Note: the PDK is modified. The flow below ran on IHP SG13G2 with a modified .lib file, in which the cells' delays, pin capacitances and power were randomly rescaled. The results are therefore not those of the original IHP SG13G2. The other PDK files (.lef, .gds, wire RC) are unchanged.

$ cat src/rtl/cursor_controller.sv
// Chess-board cursor and square-selection controller: debounced keys move the cursor; the lock switch selects and commits a move.
// Optional auto-repeat of a held direction key is compiled in with CURSOR_AUTOREPEAT_EN.
module cursor_controller #(
  parameter int DEBOUNCE_CYCLES = 500000,
  parameter int REPEAT_CYCLES   = 12500000
) (
  input  logic       clock,
  input  logic       globalReset_n,
  input  logic       KeyLeft,
  input  logic       KeyUp,
  input  logic       KeyDown,
  input  logic       KeyRight,
  input  logic       LockSwitch,
  input  logic       enable,
  output logic [2:0] cursorX,
  output logic [2:0] cursorY,
  output logic       selValid,
  output logic [2:0] selX,
  output logic [2:0] selY,
  output logic       moveValid,
  output logic [2:0] moveFromX,
  output logic [2:0] moveFromY,
  output logic [2:0] moveToX,
  output logic [2:0] moveToY,
  input  logic       moveReady
);

  localparam int CW = $clog2(DEBOUNCE_CYCLES + 1);
  localparam int NI = 5;
  // Bit order doubles as key priority: left, right, up, down; bit 4 is the lock switch.
  localparam logic [NI-1:0] RST_VAL = 5'b0_1111;

  typedef enum logic [1:0] {IDLE, SELECTED, REQUEST} state_t;

  logic [NI-1:0] raw, sync1_q, sync2_q;
  logic [NI-1:0] deb_q, deb_d, prev_q, prev_d;
  logic [CW-1:0] cnt_q [NI];
  logic [CW-1:0] cnt_d [NI];
  logic [CW-1:0] settle_q, settle_d;
  logic          settling;
  logic [3:0]    fall, rep_pulse, press;
  logic          lock_ev;

  state_t     state_q, state_d;
  logic [2:0] cur_x_q, cur_x_d, cur_y_q, cur_y_d;
  logic [2:0] sel_x_q, sel_x_d, sel_y_q, sel_y_d;
  logic [2:0] from_x_q, from_x_d, from_y_q, from_y_d;
  logic [2:0] to_x_q, to_x_d, to_y_q, to_y_d;

  assign raw = {LockSwitch, KeyDown, KeyUp, KeyRight, KeyLeft};

  always_ff @(posedge clock or negedge globalReset_n) begin
    if (!globalReset_n) begin
      sync1_q <= RST_VAL;
      sync2_q <= RST_VAL;
    end else begin
      sync1_q <= raw;
      sync2_q <= sync1_q;
    end
  end

  assign settling = (settle_q != CW'(DEBOUNCE_CYCLES));

  // While settling, the lock state follows its input and edge history is kept equal to it so no event can leak out.
  always_comb begin
    settle_d = settling ? settle_q + CW'(1) : settle_q;
    for (int i = 0; i < NI; i++) begin
      deb_d[i] = deb_q[i];
      cnt_d[i] = '0;
      if (settling && i == NI - 1) begin
        deb_d[i] = sync2_q[i];
      end else if (sync2_q[i] != deb_q[i]) begin
        if (cnt_q[i] == CW'(DEBOUNCE_CYCLES - 1)) deb_d[i] = sync2_q[i];
        else cnt_d[i] = cnt_q[i] + CW'(1);
      end
      prev_d[i] = settling ? deb_d[i] : deb_q[i];
    end
  end

  always_ff @(posedge clock or negedge globalReset_n) begin
    if (!globalReset_n) begin
      deb_q    <= RST_VAL;
      prev_q   <= RST_VAL;
      settle_q <= '0;
      for (int i = 0; i < NI; i++) cnt_q[i] <= '0;
    end else begin
      deb_q    <= deb_d;
      prev_q   <= prev_d;
      settle_q <= settle_d;
      for (int i = 0; i < NI; i++) cnt_q[i] <= cnt_d[i];
    end
  end

  assign fall = prev_q[3:0] & ~deb_q[3:0];

`ifdef CURSOR_AUTOREPEAT_EN
  localparam int RW = $clog2(REPEAT_CYCLES + 1);
  logic [RW-1:0] rep_q, rep_d;
  logic [3:0]    held, top_held;

  assign held     = ~deb_q[3:0];
  assign top_held = held & (~held + 4'd1);

  // The repeat period restarts on every fresh press and only the top-priority held key repeats.
  always_comb begin
    rep_d     = rep_q + RW'(1);
    rep_pulse = '0;
    if (settling || held == 4'd0 || fall != 4'd0) begin
      rep_d = '0;
    end else if (rep_q == RW'(REPEAT_CYCLES - 1)) begin
      rep_pulse = top_held;
      rep_d     = '0;
    end
  end

  always_ff @(posedge clock or negedge globalReset_n) begin
    if (!globalReset_n) rep_q <= '0;
    else rep_q <= rep_d;
  end
`else
  if (REPEAT_CYCLES < 0) begin : g_no_repeat
  end
  assign rep_pulse = 4'd0;
`endif

  assign press   = (fall | rep_pulse) & {4{enable & ~settling}};
  assign lock_ev = (prev_q[4] ^ deb_q[4]) & enable & ~settling;

  // The FSM looks only at the registered cursor, so a same-cycle press moves the cursor after selection.
  always_comb begin
    state_d  = state_q;
    cur_x_d  = cur_x_q;
    cur_y_d  = cur_y_q;
    sel_x_d  = sel_x_q;
    sel_y_d  = sel_y_q;
    from_x_d = from_x_q;
    from_y_d = from_y_q;
    to_x_d   = to_x_q;
    to_y_d   = to_y_q;
    if (state_q != REQUEST) begin
      if (press[0])      cur_x_d = cur_x_q - 3'd1;
      else if (press[1]) cur_x_d = cur_x_q + 3'd1;
      else if (press[2]) cur_y_d = cur_y_q - 3'd1;
      else if (press[3]) cur_y_d = cur_y_q + 3'd1;
    end
    case (state_q)
      IDLE: begin
        if (lock_ev) begin
          sel_x_d = cur_x_q;
          sel_y_d = cur_y_q;
          state_d = SELECTED;
        end
      end
      SELECTED: begin
        if (lock_ev) begin
          if (cur_x_q == sel_x_q && cur_y_q == sel_y_q) begin
            state_d = IDLE;
          end else begin
            from_x_d = sel_x_q;
            from_y_d = sel_y_q;
            to_x_d   = cur_x_q;
            to_y_d   = cur_y_q;
            state_d  = REQUEST;
          end
        end
      end
      REQUEST: begin
        if (moveReady) state_d = IDLE;
      end
      default: state_d = IDLE;
    endcase
  end

  always_ff @(posedge clock or negedge globalReset_n) begin
    if (!globalReset_n) begin
      state_q  <= IDLE;
      cur_x_q  <= '0;
      cur_y_q  <= '0;
      sel_x_q  <= '0;
      sel_y_q  <= '0;
      from_x_q <= '0;
      from_y_q <= '0;
      to_x_q   <= '0;
      to_y_q   <= '0;
    end else begin
      state_q  <= state_d;
      cur_x_q  <= cur_x_d;
      cur_y_q  <= cur_y_d;
      sel_x_q  <= sel_x_d;
      sel_y_q  <= sel_y_d;
      from_x_q <= from_x_d;
      from_y_q <= from_y_d;
      to_x_q   <= to_x_d;
      to_y_q   <= to_y_d;
    end
  end

  assign cursorX   = cur_x_q;
  assign cursorY   = cur_y_q;
  assign selValid  = (state_q != IDLE);
  assign selX      = sel_x_q;
  assign selY      = sel_y_q;
  assign moveValid = (state_q == REQUEST);
  assign moveFromX = from_x_q;
  assign moveFromY = from_y_q;
  assign moveToX   = to_x_q;
  assign moveToY   = to_y_q;

endmodule
$ cat config.mk
export PLATFORM = ihp-sg13g2
export DESIGN_NAME = cursor_controller
export DESIGN_NICKNAME = d
export VERILOG_FILES = /design/src/rtl/cursor_controller.sv
export SDC_FILE = /design/constraint.sdc
export NUM_CORES = 1
export LEC_CHECK = 0
export ABC_AREA = 0
export BUFFER_PORTS_ARGS = -buffer_cell sg13g2_buf_2
export CAP_MARGIN = 20
export CORE_UTILIZATION = 50
export DETAILED_ROUTE_END_ITERATION = 8
export GPL_ROUTABILITY_DRIVEN = 0
export HOLD_SLACK_MARGIN = 0.08
export LIB_FILES = /design/modified/sg13g2_stdcell_typ_1p20V_25C.lib
export PLACE_DENSITY = 0.7
export RECOVER_POWER = 25
export SLEW_MARGIN = 5
export SYNTH_ARGS = -nofsm -noshare
export SYNTH_HDL_FRONTEND = slang
export SYNTH_SLANG_ARGS = --single-unit
$ cat constraint.sdc
create_clock -name clock -period 1.4 [get_ports clock]
set_input_delay 0.07 -clock clock [delete_from_list [all_inputs] [get_ports clock]]
set_output_delay 0.07 -clock clock [all_outputs]
set_load 0.05 [all_outputs]
$ cat ihp-sg13g2_excerpts/config.mk
# Some lines of ihp-sg13g2/config.mk
# A value set with ?= is a default, which the design's own settings replace.
export DONT_USE_CELLS += \
sg13g2_lgcp_1 \
sg13g2_sighold \
sg13g2_slgcp_1 \
sg13g2_dfrbp_2
export CORE_MARGIN ?= 17.5
export PLACE_DENSITY ?= 0.65
export MIN_ROUTING_LAYER    ?= Metal2
export MAX_ROUTING_LAYER    ?= Metal5
$ cat ihp-sg13g2_excerpts/tech.lef
# Some lines of ihp-sg13g2/lef/sg13g2_tech.lef
LAYER Metal2
  TYPE ROUTING ;
  DIRECTION VERTICAL ;
  PITCH 0.48 ;
  WIDTH 0.20 ;
END Metal2
LAYER Metal3
  TYPE ROUTING ;
  DIRECTION HORIZONTAL ;
  PITCH 0.42 ;
  WIDTH 0.20 ;
END Metal3
LAYER Metal4
  TYPE ROUTING ;
  DIRECTION VERTICAL ;
  PITCH 0.48 ;
  WIDTH 0.20 ;
END Metal4
LAYER Metal5
  TYPE ROUTING ;
  DIRECTION HORIZONTAL ;
  PITCH 0.42 ;
  WIDTH 0.20 ;
END Metal5
# Some lines of ihp-sg13g2/lef/sg13g2_stdcell.lef
SITE CoreSite
  CLASS CORE ;
  SIZE 0.48 BY 3.78 ;
END CoreSite
$ cat ihp-sg13g2_excerpts/setRC.tcl
# Some lines of ihp-sg13g2/setRC.tcl
# kohm/um and pF/um, for estimates until the routed wires are extracted.
set_layer_rc -layer Metal2 -resistance 2.53519E-03 -capacitance 1.69121E-04
set_layer_rc -layer Metal3 -resistance 1.54329E-03 -capacitance 1.82832E-04
set_layer_rc -layer Metal4 -resistance 6.31424E-04 -capacitance 1.66454E-04
set_layer_rc -layer Metal5 -resistance 6.84051E-04 -capacitance 8.57431E-05
set_wire_rc -signal -resistance 2.07259E-03 -capacitance 1.73072E-04
set_wire_rc -clock -resistance 2.48603E-03 -capacitance 1.44812E-04
$ cat ihp-sg13g2_excerpts/modified/cells.lib
/* modified .lib (not the original values) */
/* Excerpt of the modified library that the flow read. It holds, for a selection of cell families,
   the type with the most instances after synthesis of run 1. It also covers part of the worst setup
   path after layout of run 1. Some of that path's arcs have their delay table, with only the index
   points near the path's slews and loads. Of an arc's conditions, only those that set its delay on
   the path are kept. The other tables are samples, cut to their first index points. Other cells,
   attributes and tables are omitted. */
/* /design/modified/sg13g2_stdcell_typ_1p20V_25C.lib (modified) */
library (sg13g2_stdcell_typ_1p20V_25C) {
  delay_model : table_lookup;
  capacitive_load_unit (1,pf);
  leakage_power_unit : "1pW";
  time_unit : "1ns";
  voltage_unit : "1V";
  nom_voltage : 1.2;
  power_lut_template (POWER_7x7ds1) {
    variable_1 : input_transition_time;
    variable_2 : total_output_net_capacitance;
  }
  lu_table_template (TIMING_DELAY_7x7ds1) {
    variable_1 : input_net_transition;
    variable_2 : total_output_net_capacitance;
  }
  power_lut_template (passive_POWER_7x1ds1) {
    variable_1 : input_transition_time;
  }
  cell (sg13g2_a21oi_1) {
    area : 9.072;
    cell_leakage_power : 52.6594;
    pin (Y) {
      direction : "output";
      function : "!((A1*A2)+B1)";
      timing () {
        related_pin : "A1";
        timing_sense : negative_unate;
        timing_type : combinational;
        cell_rise (TIMING_DELAY_7x7ds1) {
          index_1 ("0.0186, 0.0966");
          index_2 ("0.001, 0.0234, 0.039");
          values ( \
            "0.0469102, 0.178703, 0.268736", \
            "0.0726478, 0.211162, 0.301619" \
          );
        }
      }
    }
    pin (A1) {
      direction : "input";
      capacitance : 0.00379754;
    }
    pin (A2) {
      direction : "input";
      capacitance : 0.00384236;
    }
    pin (B1) {
      direction : "input";
      capacitance : 0.00362665;
    }
  }
  cell (sg13g2_and4_1) {
    area : 14.5152;
    cell_leakage_power : 123.046;
    pin (X) {
      direction : "output";
      function : "(A*B*C*D)";
      timing () {
        related_pin : "A";
        timing_sense : positive_unate;
        timing_type : combinational;
        cell_rise (TIMING_DELAY_7x7ds1) {
          index_1 ("0.0186, 0.0966");
          index_2 ("0.001, 0.0234");
          values ( \
            "0.102405, 0.176985", \
            "0.129474, 0.204672" \
          );
        }
      }
    }
    pin (A) {
      direction : "input";
      capacitance : 0.00300961;
    }
    pin (B) {
      direction : "input";
      capacitance : 0.00316965;
    }
    pin (C) {
      direction : "input";
      capacitance : 0.00316381;
    }
    pin (D) {
      direction : "input";
      capacitance : 0.00317392;
    }
  }
  cell (sg13g2_buf_1) {
    area : 7.2576;
    cell_leakage_power : 93.7694;
    pin (X) {
      direction : "output";
      function : "A";
    }
    pin (A) {
      direction : "input";
      capacitance : 0.00305558;
    }
  }
  cell (sg13g2_buf_2) {
    area : 9.072;
    pin (X) {
      direction : "output";
      function : "A";
      timing () {
        related_pin : "A";
        timing_sense : positive_unate;
        timing_type : combinational;
        cell_fall (TIMING_DELAY_7x7ds1) {
          index_1 ("0.0186, 0.0966");
          index_2 ("0.001, 0.0468, 0.078");
          values ( \
            "0.0518905, 0.104183, 0.13405", \
            "0.0827294, 0.136127, 0.166066" \
          );
        }
      }
    }
    pin (A) {
      direction : "input";
      capacitance : 0.003536;
    }
  }
  cell (sg13g2_dfrbpq_1) {
    area : 48.9888;
    cell_leakage_power : 418.623;
    pin (Q) {
      direction : "output";
      function : "IQ";
      timing () {
        related_pin : "CLK";
        timing_sense : non_unate;
        timing_type : rising_edge;
        cell_fall (TIMING_DELAY_7x7ds1) {
          index_1 ("0.0186, 0.0966");
          index_2 ("0.0234, 0.039, 0.0648");
          values ( \
            "0.227939, 0.265667, 0.327936", \
            "0.26907, 0.306947, 0.369184" \
          );
        }
      }
    }
    pin (CLK) {
      direction : "input";
      capacitance : 0.00299125;
      internal_power () {
        rise_power (passive_POWER_7x1ds1) {
          index_1 ("0.0186, 0.0966, 0.174");
          values ( \
            "0.0121515, 0.0117266, 0.0117556" \
          );
        }
      }
    }
    pin (D) {
      direction : "input";
      capacitance : 0.00153319;
    }
    pin (RESET_B) {
      direction : "input";
      capacitance : 0.00549359;
    }
    ff (IQ,IQN) {
      clear : "RESET_B'";
      clocked_on : "CLK";
      next_state : "D";
    }
  }
  cell (sg13g2_dlygate4sd3_1) {
    area : 16.3296;
    pin (X) {
      direction : "output";
      function : "A";
      timing () {
        related_pin : "A";
        timing_sense : positive_unate;
        timing_type : combinational;
        cell_rise (TIMING_DELAY_7x7ds1) {
          index_1 ("0.0186, 0.0966");
          index_2 ("0.001, 0.0234");
          values ( \
            "0.293293, 0.359512", \
            "0.327819, 0.394069" \
          );
        }
      }
    }
    pin (A) {
      direction : "input";
      capacitance : 0.00202736;
    }
  }
  cell (sg13g2_inv_1) {
    area : 5.4432;
    cell_leakage_power : 43.4722;
    pin (Y) {
      direction : "output";
      function : "!(A)";
      timing () {
        related_pin : "A";
        timing_sense : negative_unate;
        timing_type : combinational;
        cell_rise (TIMING_DELAY_7x7ds1) {
          index_1 ("0.0186, 0.0966, 0.174");
          index_2 ("0.001, 0.0234, 0.039");
          values ( \
            "0.0131614, 0.054334, 0.0820077", \
            "0.0254934, 0.0815226, 0.110299", \
            "0.031654, 0.103059, 0.135192" \
          );
        }
      }
    }
    pin (A) {
      direction : "input";
      capacitance : 0.00358431;
    }
  }
  cell (sg13g2_mux2_1) {
    area : 18.144;
    cell_leakage_power : 103.462;
    pin (X) {
      direction : "output";
      function : "(!S*A0)+(S*A1)";
      timing () {
        related_pin : "A0";
        timing_sense : positive_unate;
        timing_type : combinational;
        cell_rise (TIMING_DELAY_7x7ds1) {
          index_1 ("0.0186, 0.0966");
          index_2 ("0.001, 0.0234");
          values ( \
            "0.0567666, 0.107509", \
            "0.0822841, 0.133266" \
          );
        }
      }
    }
    pin (A0) {
      direction : "input";
      capacitance : 0.0030308;
    }
    pin (A1) {
      direction : "input";
      capacitance : 0.00314422;
    }
    pin (S) {
      direction : "input";
      capacitance : 0.00550484;
    }
  }
  cell (sg13g2_nand2_1) {
    area : 7.2576;
    cell_leakage_power : 41.4353;
    pin (Y) {
      direction : "output";
      function : "!(A*B)";
    }
    pin (A) {
      direction : "input";
      capacitance : 0.00291479;
    }
    pin (B) {
      direction : "input";
      capacitance : 0.0030079;
    }
  }
  cell (sg13g2_nand4_1) {
    area : 10.8864;
    pin (Y) {
      direction : "output";
      function : "!(A*B*C*D)";
      timing () {
        related_pin : "A";
        timing_sense : negative_unate;
        timing_type : combinational;
        cell_fall (TIMING_DELAY_7x7ds1) {
          index_1 ("0.0186, 0.0966");
          index_2 ("0.001, 0.0234");
          values ( \
            "0.0388567, 0.160623", \
            "0.056633, 0.183261" \
          );
        }
      }
      timing () {
        related_pin : "D";
        timing_sense : negative_unate;
        timing_type : combinational;
        cell_fall (TIMING_DELAY_7x7ds1) {
          index_1 ("0.0186, 0.0966, 0.174");
          index_2 ("0.001, 0.0234");
          values ( \
            "0.0564103, 0.177405", \
            "0.0739799, 0.19719", \
            "0.08602, 0.213136" \
          );
        }
      }
    }
    pin (A) {
      direction : "input";
      capacitance : 0.00289974;
    }
    pin (B) {
      direction : "input";
      capacitance : 0.00304044;
    }
    pin (C) {
      direction : "input";
      capacitance : 0.00305936;
    }
    pin (D) {
      direction : "input";
      capacitance : 0.00302933;
    }
  }
  cell (sg13g2_nor2_1) {
    area : 7.2576;
    cell_leakage_power : 71.3142;
    pin (Y) {
      direction : "output";
      function : "!(A+B)";
      internal_power () {
        related_pin : "B";
        rise_power (POWER_7x7ds1) {
          index_1 ("0.0186, 0.0966, 0.174");
          index_2 ("0.001, 0.0234, 0.039");
          values ( \
            "0.00257644, 0.00305833, 0.00306122", \
            "0.00248022, 0.00276618, 0.00280715", \
            "0.00265795, 0.00274067, 0.00276263" \
          );
        }
      }
    }
    pin (A) {
      direction : "input";
      capacitance : 0.00301027;
    }
    pin (B) {
      direction : "input";
      capacitance : 0.00288987;
    }
  }
  cell (sg13g2_nor3_2) {
    area : 16.3296;
    pin (Y) {
      direction : "output";
      function : "!(A+B+C)";
      timing () {
        related_pin : "C";
        timing_sense : negative_unate;
        timing_type : combinational;
        cell_rise (TIMING_DELAY_7x7ds1) {
          index_1 ("0.0186, 0.0966, 0.174, 0.3294");
          index_2 ("0.001, 0.0468, 0.078");
          values ( \
            "0.0333345, 0.182539, 0.281346", \
            "0.0500597, 0.203644, 0.302968", \
            "0.0603296, 0.225683, 0.324966", \
            "0.0744394, 0.268422, 0.370717" \
          );
        }
      }
    }
    pin (A) {
      direction : "input";
      capacitance : 0.00570209;
    }
    pin (B) {
      direction : "input";
      capacitance : 0.00569428;
    }
    pin (C) {
      direction : "input";
      capacitance : 0.00551613;
    }
  }
  cell (sg13g2_o21ai_1) {
    area : 9.072;
    cell_leakage_power : 77.2504;
    pin (Y) {
      direction : "output";
      function : "!((A1+A2)*B1)";
      timing () {
        related_pin : "B1";
        timing_sense : negative_unate;
        timing_type : combinational;
        when : "(!A1 * A2)";
        cell_rise (TIMING_DELAY_7x7ds1) {
          index_1 ("0.0186, 0.0966");
          index_2 ("0.001, 0.0234");
          values ( \
            "0.0178237, 0.0706268", \
            "0.0339946, 0.100134" \
          );
        }
      }
    }
    pin (A1) {
      direction : "input";
      capacitance : 0.00495618;
    }
    pin (A2) {
      direction : "input";
      capacitance : 0.00491068;
    }
    pin (B1) {
      direction : "input";
      capacitance : 0.00471816;
    }
  }
  cell (sg13g2_or2_1) {
    area : 9.072;
    cell_leakage_power : 68.937;
    pin (X) {
      direction : "output";
      function : "(A+B)";
      timing () {
        related_pin : "A";
        timing_sense : positive_unate;
        timing_type : combinational;
        cell_rise (TIMING_DELAY_7x7ds1) {
          index_1 ("0.0186, 0.0966, 0.174");
          index_2 ("0.001, 0.0234, 0.039");
          values ( \
            "0.037202, 0.0807451, 0.109411", \
            "0.0617301, 0.105618, 0.134319", \
            "0.077548, 0.12201, 0.150684" \
          );
        }
      }
    }
    pin (A) {
      direction : "input";
      capacitance : 0.00340687;
    }
    pin (B) {
      direction : "input";
      capacitance : 0.00317003;
    }
  }
  cell (sg13g2_xor2_1) {
    area : 14.5152;
    cell_leakage_power : 77.6231;
    pin (X) {
      direction : "output";
      function : "(A^B)";
      timing () {
        related_pin : "A";
        timing_sense : non_unate;
        timing_type : combinational;
        cell_rise (TIMING_DELAY_7x7ds1) {
          index_1 ("0.0186, 0.0966, 0.174");
          index_2 ("0.001, 0.0234, 0.039");
          values ( \
            "0.0487427, 0.158254, 0.233257", \
            "0.0724919, 0.185727, 0.260974", \
            "0.0870255, 0.208853, 0.284731" \
          );
        }
      }
      internal_power () {
        related_pin : "B";
        rise_power (POWER_7x7ds1) {
          index_1 ("0.0186, 0.0966, 0.174");
          index_2 ("0.001, 0.0234");
          values ( \
            "0.00920272, 0.00866047", \
            "0.00830023, 0.00822833", \
            "0.00809865, 0.00812608" \
          );
        }
      }
    }
    pin (A) {
      direction : "input";
      capacitance : 0.00758376;
    }
    pin (B) {
      direction : "input";
      capacitance : 0.00677901;
    }
  }
}
The following results are with the modified .lib, not the original.
After elaboration in Yosys (flattened, before gate mapping). Cells that the tools add are included.

Bits in registers: 160. Bits in latches: 0. RAM bits: 0. Memory bits (read-only): 0. Bits of input ports: 9. Output and inout port bits: 26. Word-level logic and storage cells: 105. Memories: 0.

Add/sub/neg operators: 10. Multiply operators: 0. Div/mod/pow operators: 0. $lt $le $gt $ge: 0. Equality and inequality tests: 19. Shifts and indexed selects: 0. Mux-type cells: 36. Bitwise gates (word level): 11. Reductions and logical operators: 10.

Operators with widths (number): $mux W19 (11); $add A19 B1 Y19 const B (6); $eq A19 B19 Y1 const B (5); $ne A19 B19 Y1 const B (1); $mux W1 (16); $mux W3 (4); $and A4 B4 Y4 (2); $mux W2 (4); $add A3 B1 Y3 const B (2); $eq A3 B3 Y1 (2); $ne A2 B2 Y1 const B (3); $pmux W2 S3 (1); $reduce_and A3 Y1 (2); $reduce_bool A2 Y1 (3); $sub A3 B1 Y3 const B (2); $ne A1 B1 Y1 (5); $not A1 Y1 (4); $not A4 Y4 (1); $reduce_and A2 Y1 (2); $reduce_and A4 Y1 (1); $and A1 B1 Y1 (3); $eq A2 B1 Y1 const B (1); $eq A2 B2 Y1 const B (1); $logic_not A2 Y1 (1); 3 further kinds (3).

Depth between registers and ports, before layout. Gate-level depths: netlist of run 1.

Depth in word-level cells: 6. Gate-level depth with buffers: 8.

Least setup slack after synthesis of run 1. OpenSTA, ideal clock, no wires.

Path type: reg-to-reg. Start point: register cur_x_q[0], in the netlist cursorX[0]. End point: register to_y_q[1], in the netlist moveToY[1]. Library setup time: 0.132 ns. Data arrival time: 1.052 ns. Data required time: 1.268 ns. Path slack: 0.216 ns. Stages on the path, launching flop included: 9. Cells stage by stage: dfrbpq_1 > buf_1 > xor2_1 > nor4_1 > nand3_1 > nand4_1 > buf_4 > buf_16 > mux2_1.

Longest elaborated chain between the ends: 4.

RTL lines: start: declaration (line 45) `logic [2:0] cur_x_q, cur_x_d, cur_y_q, cur_y_d;`; start signal: assignment (line 187) `cur_x_q <= cur_x_d;`; $eq A3 B3 Y1 (line 156) `if (cur_x_q == sel_x_q && cur_y_q == sel_y_q) begin`; $logic_and A1 B1 Y1 (line 156); $not A1 Y1 (no line); $reduce_and A3 Y1 (no line); end signal: assignment (line 194) `to_y_q <= to_y_d;`; end: declaration (line 48) `logic [2:0] to_x_q, to_x_d, to_y_q, to_y_d;`.

Every way passes these cells. A chain may end at the register's enable or synchronous reset.

Final worst setup path of run 1.
Start point: register settle_q[7]. End point: register state_q[1].

Longest elaborated chain between the ends: 5. Elaborated cells on any way between the ends: 6. Those cells by class: eq/ne (3); bitwise (2); reduce/logical (1).

RTL lines: start: declaration (line 39) `logic [CW-1:0] settle_q, settle_d;`; start signal: assignment (line 89) `settle_q <= settle_d;`; $ne A19 B19 Y1 * (line 62) `assign settling = (settle_q != CW'(DEBOUNCE_CYCLES));`; $not A1 Y1 * (line 127) `assign lock_ev = (prev_q[4] ^ deb_q[4]) & enable & ~settling;`; $and A1 B1 Y1 * (line 127); $ne A2 B2 Y1 (no line); $reduce_and A3 Y1 (no line) *; end signal: assignment (line 186) `state_q <= state_d;`; end: declaration (line 44) `state_t state_q, state_d;`.

Every way passes the cells marked *; elsewhere a longest branch is shown, timed or not.

Use of the excerpt's cells after synthesis of run 1.
Instances and area: dfrbpq_1 (number 160, area 7838.2 sq um); nor2_1 (number 113, area 820.1 sq um); xor2_1 (number 67, area 972.5 sq um); nand2_1 (number 41, area 297.6 sq um); nand4_1 (number 31, area 337.5 sq um); mux2_1 (number 24, area 435.5 sq um); inv_1 (number 20, area 108.9 sq um); and4_1 (number 14, area 203.2 sq um); buf_1 (number 14, area 101.6 sq um); buf_2 (number 8, area 72.6 sq um); or2_1 (number 6, area 54.4 sq um); o21ai_1 (number 3, area 27.2 sq um); a21oi_1 (number 2, area 18.1 sq um); nor3_2 (number 1, area 16.3 sq um); other types (16) (number 180, area 2142.8 sq um); all cells (number 684, area 13446.5 sq um).

Worst setup path after layout of run 1, arc by arc. Extracted parasitics: loads include the wires, and delays are computed at the effective capacitance, not at the whole load.

Path type: reg-to-reg. Launch clock arrival: 0.3576 ns.

Arcs: dfrbpq_1 (arc CLK -> Q, edge in and out rise -> fall, wire delay to the input 0.0000 ns, slew at the input 0.0201 ns, fanout 4, load 0.0257 pF, arc delay 0.2341 ns); nor4_2 (arc B -> Y, edge in and out fall -> rise, wire delay to the input 0.0002 ns, slew at the input 0.0920 ns, fanout 1, load 0.0052 pF, arc delay 0.1118 ns); nand4_1 (arc D -> Y, edge in and out rise -> fall, wire delay to the input 0.0000 ns, slew at the input 0.0800 ns, fanout 4, load 0.0184 pF, arc delay 0.1655 ns); nor3_2 (arc C -> Y, edge in and out fall -> rise, wire delay to the input 0.0001 ns, slew at the input 0.1569 ns, fanout 3, load 0.0124 pF, arc delay 0.0984 ns); nand4_1 (arc A -> Y, edge in and out rise -> fall, wire delay to the input 0.0002 ns, slew at the input 0.0908 ns, fanout 2, load 0.0083 pF, arc delay 0.0962 ns); buf_2 (arc A -> X, edge in and out fall -> fall, wire delay to the input 0.0000 ns, slew at the input 0.0879 ns, fanout 5, load 0.0362 pF, arc delay 0.1198 ns); o21ai_1 (arc B1 -> Y, edge in and out fall -> rise, wire delay to the input 0.0005 ns, slew at the input 0.0582 ns, fanout 1, load 0.0035 pF, arc delay 0.0328 ns); dlygate4sd3_1 (arc A -> X, edge in and out rise -> rise, wire delay to the input 0.0000 ns, slew at the input 0.0533 ns, fanout 1, load 0.0036 pF, arc delay 0.3162 ns).

Data arrival time: 1.5335 ns. Data required time: 1.6309 ns. Path slack: 0.0974 ns.

The following results are with the modified .lib, not the original.
==> results of run 1 <==
[stage by stage]
step,hold WS (ps),worst slack [ps],area (um2),util
after detailed placement,157,192,13800,0.520
after global placement,156,247,13800,0.520
after CTS,107,18.5,15500,0.582
after floorplan,105,216,13400,-
after global routing,123,-0.415,15500,0.582
final,130,97.4,15500,0.582
[power by group through the flow]
| stage | Combinational (uW) | Clock (uW) | Sequential (uW) |
|---|---|---|---|
| after floorplan | 56.0 | 0 | 6920 |
| after global placement | 157 | 0 | 6920 |
| after detailed placement | 162 | 0 | 6920 |
| after CTS | 181 | 6420 | 6880 |
| after global routing | 195 | 6650 | 6880 |
| final | 175 | 6370 | 6880 |
[timing repair]
action,in CTS,in global routing
endpoints found under the hold margin,20,0
setup endpoints to repair,0,1
gates resized for setup,0,2
setup buffers,0,3
hold buffers,9,0
[area by class of cell]
class                   count  area [um2]
clock buffers              49        1500
fillers                  1312       11100
inverters                  20         109
multi-input cells         480        5270
flip-flops and latches    160        7840
repair buffers             86         767
[routing by layer]
layer / up-vias / part of all wire / global-route usage
Metal1: 2660 / - / -
Metal5: - / 0 / 0
Metal2: 2246 / 0.55 / 0.170
Metal4: 0 / 0.014 / 0.00101
Metal3: 53 / 0.43 / 0.105
[worst paths after layout]
path                                          end  slack, ps  cells past startpoint
setup / recovery           state_q[1]$_DFFE_PN0P_        100                      7
hold / removal               sync1_q[4]$_DFF_PN0_        130                      2
setup reg to reg           state_q[1]$_DFFE_PN0P_        100                      7
hold reg to reg              sync2_q[1]$_DFF_PN1_        200                      0
max in group asynchronous     cnt_q[32]$_DFF_PN0_        420                      5
min in group asynchronous    sync1_q[4]$_DFF_PN0_        380                      2
[cell usage in the layout (no fill, tap or decap), types with 2 or more instances in the layout]
master | synthesis | final
dfrbpq_1 | 160 | 159
nor2_1 | 113 | 113
xor2_1 | 67 | 67
xnor2_1 | 62 | 62
buf_1 | 14 | 43
nand2_1 | 41 | 41
buf_2 | 8 | 34
nand3_1 | 33 | 33
buf_8 | 0 | 33
nand4_1 | 31 | 31
mux2_1 | 24 | 24
nor4_1 | 23 | 23
inv_1 | 20 | 20
nor3_1 | 19 | 19
buf_16 | 1 | 16
and4_1 | 14 | 14
and2_1 | 13 | 13
dlygate4sd3_1 | 0 | 9
nor2b_1 | 7 | 7
and3_1 | 6 | 6
or2_1 | 6 | 6
nand2b_1 | 5 | 5
o21ai_1 | 3 | 3
mux2_2 | 3 | 3
or4_1 | 2 | 2
or2_2 | 2 | 2
a21oi_1 | 2 | 2
[Yosys cell counts]
library cell,number,share of area
a21oi_1,2,0.0013
a22oi_1,1,0.00081
and2_1,13,0.0088
and3_1,6,0.0057
and4_1,14,0.015
buf_1,14,0.0076
buf_16,1,0.0034
buf_2,8,0.0054
buf_4,1,0.0011
dfrbpq_1,160,0.58
inv_1,20,0.0081
mux2_1,24,0.032
mux2_2,3,0.0045
nand2_1,41,0.022
nand2b_1,5,0.0034
nand3_1,33,0.022
nand4_1,31,0.025
nor2_1,113,0.061
nor2b_1,7,0.0047
nor3_1,19,0.013
nor3_2,1,0.0012
nor4_1,23,0.019
nor4_2,1,0.0016
o21ai_1,3,0.0020
or2_1,6,0.0040
or2_2,2,0.0016
or3_2,1,0.0011
or4_1,2,0.0022
xnor2_1,62,0.067
xor2_1,67,0.072
[flip-flops by register name (all words and copies together), names as in the netlist, 5 cells and up]
signal	count
cnt_q	95
deb_q	5
prev_q	5
settle_q	19
sync1_q	5
sync2_q	5
[critical path, cell delays in order, from the launching register on]
cell	delay, ps
dfrbpq_1	230
nor4_2	110
nand4_1	170
nor3_2	100
nand4_1	100
buf_2	120
o21ai_1	30
dlygate4sd3_1	320
[kinds of logic after synthesis]
family,Yosys count,synth area share
compound gates,6,0.00418
flops,160,0.583
simple gates,318,0.211
xor+xnor,129,0.139
mux,27,0.0368
buf+inv,44,0.0255
==> impl_metrics.ini, run 1 <==
[setup_path]
critPathKind = reg -> reg
cp-start-kind = flip-flop
cp_max_fo = 5
cp.required_ps = 1630
arrival_ps = 1530
rr_startpoint = settle_q[7]$_DFFE_PN0P_
cp-end-kind = flip-flop
crit_start = settle_q[7]$_DFFE_PN0P_

[power]
p_int_uw = 11600
p_clk_frac = 0.474
max-vdd-ir-drop_mv = 14.4
p_sw_uw = 1850
swShare = 0.138
power_density_mw_per_mm2 = 866
seqPwrFrac = 0.512
totalPowerFinal_uw = 13400
leakage_uw = 0.461
p_comb_frac = 0.013

[place]
dpl.hpwl_mm = 13.6
portBuffers = 34
placed_cells = 734

[layout]
finalNonFillerCells = 795
final_nets = 806
areaGrowthSynthToFinish_pct = 15.2
drive_gt1_frac = 0.116
n_antenna_cell = 0

[clock_tree]
clock-sinks = 160
clkTransAtPathRegs_ps = 20
cts_buffer_depth = 3
cts_tree = done
cts_max_level = 5
numCtsBuffers = 49
clk_latency_ps = 360
root_buffer = buf_8

[detailed_routing]
drc = 0
wl_metal4_um = 264
viasPerCell = 6.24
vias = 4959
route.metal3.wl_mm = 8.23
wl_metal2_mm = 10.5
post_drt_wl_per_cell_um = 23.9
drt_iter0_markers = 251
totalWireLength_mm = 19.0
antenna_left = 0
drtPass1Iterations = 4

[sta]
fin_crit_ps = 1300
maxSlewViolCount = 0
drv_fanout = 1
max_freq_mhz = 768
setup_viol = 0
worst_slew_pin_slew_ps = 267
hold_violations = 0
relSlewSlack = 0.894
setup-tns-final_ps = 0
period_share = 0.930
fin_skew_ps = 18.6

[run]
cap_violations = 0

[global_routing]
grt_usage = 0.0673
grt_first_pass_wirelength_mm = 31.9
antenna_found_initial = 0
grt_pass1_vias = 5209
grt_max_degree = 17
grt_overflow = 0

[logic_synthesis]
synth_area_per_cell_um2 = 19.7
netlist_instances = 684
syn_area_mm2 = 0.0134
synth_cell_types = 30
ys_ff_latch = 160
seq_area_frac_synth = 0.583
syn_nets = 693
yosys_warnings = 1

[status]
violations = fanout limit
status = finished, violations left

[worst_hold_path]
hp-class = in -> reg
hold_start = LockSwitch

[floorplan]
n_tap_cell = 0
start_util = 0.505
die_h_um = 199
row_count = 43
die_w_um = 199
ios = 35
dieArea_mm2 = 0.0396
coreArea_mm2 = 0.0266
(Power assumes the default switching activity.)
==> run 2: changes to the inputs <==
Settings changed: CORE_ASPECT_RATIO set to 1.4, CTS_CLUSTER_SIZE set to 7.
Clock period 1.4 ns to 1.42 ns, I/O delays scaled along.
The following results are with the modified .lib, not the original.
==> impl_metrics.ini, run 2 (synthesis gave the netlist of run 1 again) <==
[status]
status = finished, violations left
violations = fanout limit

[place]
portBuffers = 34
placedInstanceArea_mm2 = 0.0138
dpl.hpwl_mm = 14.2

[clock_tree]
holdBufCountCts = 7
cts_max_level = 5
numCtsBuffers = 49
root_buffer = buf_8
clkTransAtPathRegs_ps = 20
ctsResizeCount = 0
cts_tree = done
cts_buffer_depth = 3
clock-sinks = 160
cts_setup_buffers = 0
clk_latency_ps = 360

[detailed_routing]
viasPerCell = 6.35
antenna_left = 0
drtPass1Iterations = 4
totalWireLength_mm = 19.5
drc = 0
vias = 5032
drt_iter0_markers = 296
post_drt_wl_per_cell_um = 24.6

[floorplan]
die_w_um = 174
dieArea_mm2 = 0.0398
ios = 35
start_util = 0.515
n_tap_cell = 0
coreArea_mm2 = 0.0261
die_h_um = 229
row_count = 50

[layout]
top_regs = cnt_q: 95 flops, settle_q: 19 flops
largest_register_ffs = 95
multiInputGateArea_mm2 = 0.00527
postLayoutCoreUtil = 0.592
final_cell_mix = 160 x dfrbpq_1, 113 x nor2_1, 67 x xor2_1, 62 x xnor2_1, 41 x nand2_1
final_nets = 803
regMostFlops = cnt_q
n_fill_cell = 1272
areaGrowthSynthToFinish_pct = 15.0
seq_area_mm2 = 0.00784
n_antenna_cell = 0
final_design_area_no_fill_mm2 = 0.0155
drive_gt1_frac = 0.114
layout_commonest_cell = dfrbpq_1

[run]
cap_violations = 0

[global_routing]
grt_max_degree = 17
antenna_found_initial = 0
grt_overflow = 0
grt_pass1_vias = 5221
grt_first_pass_wirelength_mm = 32.6
grt_usage = 0.0690

[sta]
maxSlewViolCount = 0
drv_fanout = 1
fin_skew_ps = 39.0
max_freq_mhz = 791
period_share = 0.891
setup_viol = 0
setup-tns-final_ps = 0
worst_slew_pin_slew_ps = 269
rsz0062_at_grt = no
fin_crit_ps = 1260
relSlewSlack = 0.893
hold_violations = 0

[worst_hold_path]
hp-class = in -> reg

[power]
max-vdd-ir-drop_mv = 7.15
totalPowerFinal_uw = 13200
leakage_uw = 0.447
power_density_mw_per_mm2 = 856

[setup_path]
cp-start-kind = flip-flop
cp.required_ps = 1640
cp-end-kind = flip-flop
cp_max_fo = 8
arrival_ps = 1490
critPathKind = reg -> reg
-- run 2: changes by cell type in the layout (fill, tap and decap cells not counted), sizes merged --
cell         change
buf              -4
dlygate4sd3      +1
-- run 2: worst paths after layout --
kind | endpoint | start | cells after the start | slack [ps]
min reg2reg | sync2_q[0]$_DFF_PN1_ | sync1_q[0]$_DFF_PN1_ | 0 | 200
min | sync1_q[1]$_DFF_PN1_ | KeyRight | 3 | 150
min in group asynchronous | sync2_q[3]$_DFF_PN1_ | globalReset_n | 3 | 490
max | moveToX[2]$_DFFE_PN0P_ | settle_q[7]$_DFFE_PN0P_ | 6 | 160
max in group asynchronous | cnt_q[76]$_DFF_PN0_ | globalReset_n | 4 | 570
max reg2reg | moveToX[2]$_DFFE_PN0P_ | settle_q[7]$_DFFE_PN0P_ | 6 | 160
-- run 2: per-layer routing --
| layer | share of wire | up-vias | wire length, um | track usage |
|---|---|---|---|---|
| Metal1 | - | 2659 | - | - |
| Metal2 | 0.57 | 2299 | 11200 | 0.188 |
| Metal3 | 0.41 | 74 | 8040 | 0.0995 |
| Metal4 | 0.013 | 0 | 262 | 0 |
| Metal5 | 0 | - | 0 | 0 |
-- run 2: final cells by class --
cell class	count	area share
clock buffers	49	0.0972
multi-input cells	480	0.340
repair buffers	83	0.0487
inverters	20	0.00704
flip-flops and latches	160	0.507
-- run 2: worst max-delay path, cell delays in order (launching register included) --
cell and delay (ps):
dfrbpq_1 230, nor4_2 110, nand4_1 180, nor3_2 130, nand4_1 150, buf_1 190, mux2_2 130
-- run 2: stage by stage --
stage	instances	setup WS [ps]	hold WS, ps
floorplan	684	236	106
global placement	733	237	160
detailed placement	733	170	158
CTS	789	156	110
global route	792	14.7	110
finish	792	155	147
-- run 2: where the power goes --
part,switching (uW),total (uW),internal [uW]
combinational,105,178,73.6
clock,1700,6280,4590
sequential,29.5,6780,6750
==> run 3: changes to the inputs <==
Settings changed: PLACE_DENSITY 0.7 to not set, PLACE_DENSITY_LB_ADDON set to 0.15.
The following results are with the modified .lib, not the original.
==> impl_metrics.ini, run 3 (synthesis gave the netlist of run 1 again) <==
[layout]
drive_gt1_frac = 0.115
regMostFlops = cnt_q
seq_area_mm2 = 0.00784
n_antenna_cell = 0
finalNonFillerCells = 784
final_cell_mix = 160 x dfrbpq_1, 113 x nor2_1, 67 x xor2_1, 62 x xnor2_1, 41 x nand2_1
multiInputGateArea_mm2 = 0.00527
areaGrowthSynthToFinish_pct = 14.4
final_nets = 795
top_regs = cnt_q: 95 flops, settle_q: 19 flops
largest_register_ffs = 95
n_fill_cell = 1320
layout_commonest_cell = dfrbpq_1

[global_routing]
grt_overflow = 0
antenna_found_initial = 0
grt_first_pass_wirelength_mm = 31.5
grt_max_degree = 17
grt_usage = 0.0659
grt_pass1_vias = 5111

[detailed_routing]
drt_iter0_markers = 234
antenna_left = 0
totalWireLength_mm = 18.6
top_layer = Metal4
post_drt_wl_per_cell_um = 23.7
drtPass1Iterations = 4
viasPerCell = 6.27
vias = 4913
route.metal3.wl_mm = 8.03
drc = 0
wl_metal4_um = 207
wl_metal2_mm = 10.4

[setup_path]
cp-end-kind = flip-flop
cp_max_fo = 8
arrival_ps = 1450
rr_startpoint = settle_q[7]$_DFFE_PN0P_
cp-start-kind = flip-flop
critPathKind = reg -> reg
cp.required_ps = 1640
crit_start = settle_q[7]$_DFFE_PN0P_

[clock_tree]
cts_buffer_depth = 3
cts_tree = done
clock-sinks = 160
clk_latency_ps = 340
root_buffer = buf_8
numCtsBuffers = 49
cts_setup_buffers = 0
cts_max_level = 5
ctsResizeCount = 0
clkTransAtPathRegs_ps = 20

[power]
max-vdd-ir-drop_mv = 7.54
leakage_uw = 0.443
swShare = 0.137
totalPowerFinal_uw = 13200
p_comb_frac = 0.013
seqPwrFrac = 0.514
p_sw_uw = 1800
power_density_mw_per_mm2 = 858
p_clk_frac = 0.474
p_int_uw = 11400

[sta]
hold_violations = 0
max_freq_mhz = 815
maxSlewViolCount = 0
relSlewSlack = 0.894
fin_ws_ps = 193
setup_viol = 0
rsz0062_at_grt = no
worst_slew_pin_slew_ps = 265
drv_fanout = 1
setup-tns-final_ps = 0
period_share = 0.864
fin_skew_ps = 8.11
fin_crit_ps = 1230

[run]
cap_violations = 0

[place]
dpl_worst_slack_ps = 178
portBuffers = 34
dpl.hpwl_mm = 13.4
placed_cells = 728

[floorplan]
die_h_um = 229
row_count = 50
n_tap_cell = 0
coreArea_mm2 = 0.0261
ios = 35
dieArea_mm2 = 0.0398
start_util = 0.515
die_w_um = 174

[worst_hold_path]
hp-class = in -> reg
hold_start = KeyDown

[status]
violations = fanout limit
status = finished, violations left
## run 3: cell count changes in the layout (fill, tap and decap cells not counted), sizes merged
cell and delta:
buf -5, dlygate4sd3 -3
## run 3: repair_timing
action                                  4_1_cts  5_1_grt
hold buffers                                  7        0
endpoints found under the setup margin        0        0
hold endpoints to repair                     17        0
## run 3: stage by stage
step	hold WS [ps]	util	cell area, um2
3_3_place_gp	160	0.528	13800
5_1_grt	104	0.589	15400
6_report	131	0.589	15400
2_1_floorplan	106	-	13400
3_5_place_dp	161	0.528	13800
4_1_cts	114	0.590	15400
## run 3: per-layer routing
layer / global-route usage / up-vias
Metal1: - / 2637
Metal2: 0.175 / 2228
Metal3: 0.0980 / 48
Metal4: 0 / 0
Metal5: 0 / -
## run 3: layout make-up
cell class	instances	share of cell area
clock buffers	49	0.0978
inverters	20	0.00708
multi-input cells	480	0.342
flip-flops and latches	160	0.509
repair buffers	75	0.0434
## run 3: worst paths after layout
kind,cells past startpoint,to,slack (ps)
setup / recovery,6,moveToX[2]$_DFFE_PN0P_,190
hold / removal,3,sync1_q[3]$_DFF_PN1_,130
setup reg to reg,6,moveToX[2]$_DFFE_PN0P_,190
hold reg to reg,0,sync2_q[1]$_DFF_PN1_,210
max in group asynchronous,4,cnt_q[30]$_DFF_PN0_,750
min in group asynchronous,2,cnt_q[8]$_DFF_PN0_,180
## run 3: worst max-delay path, stage by stage (launching register included)
cell,delay (ps)
dfrbpq_1,230
nor4_2,110
nand4_1,200
nor3_2,140
nand4_1,160
buf_2,160
mux2_2,120
## run 3: power groups by stage
stage / Sequential, uW / Combinational [uW] / Clock, uW
finish: 6780 / 166 / 6250
global route: 6780 / 186 / 6520
CTS: 6780 / 175 / 6310
detailed placement: 6820 / 158 / 0
global placement: 6820 / 155 / 0
floorplan: 6820 / 55.2 / 0
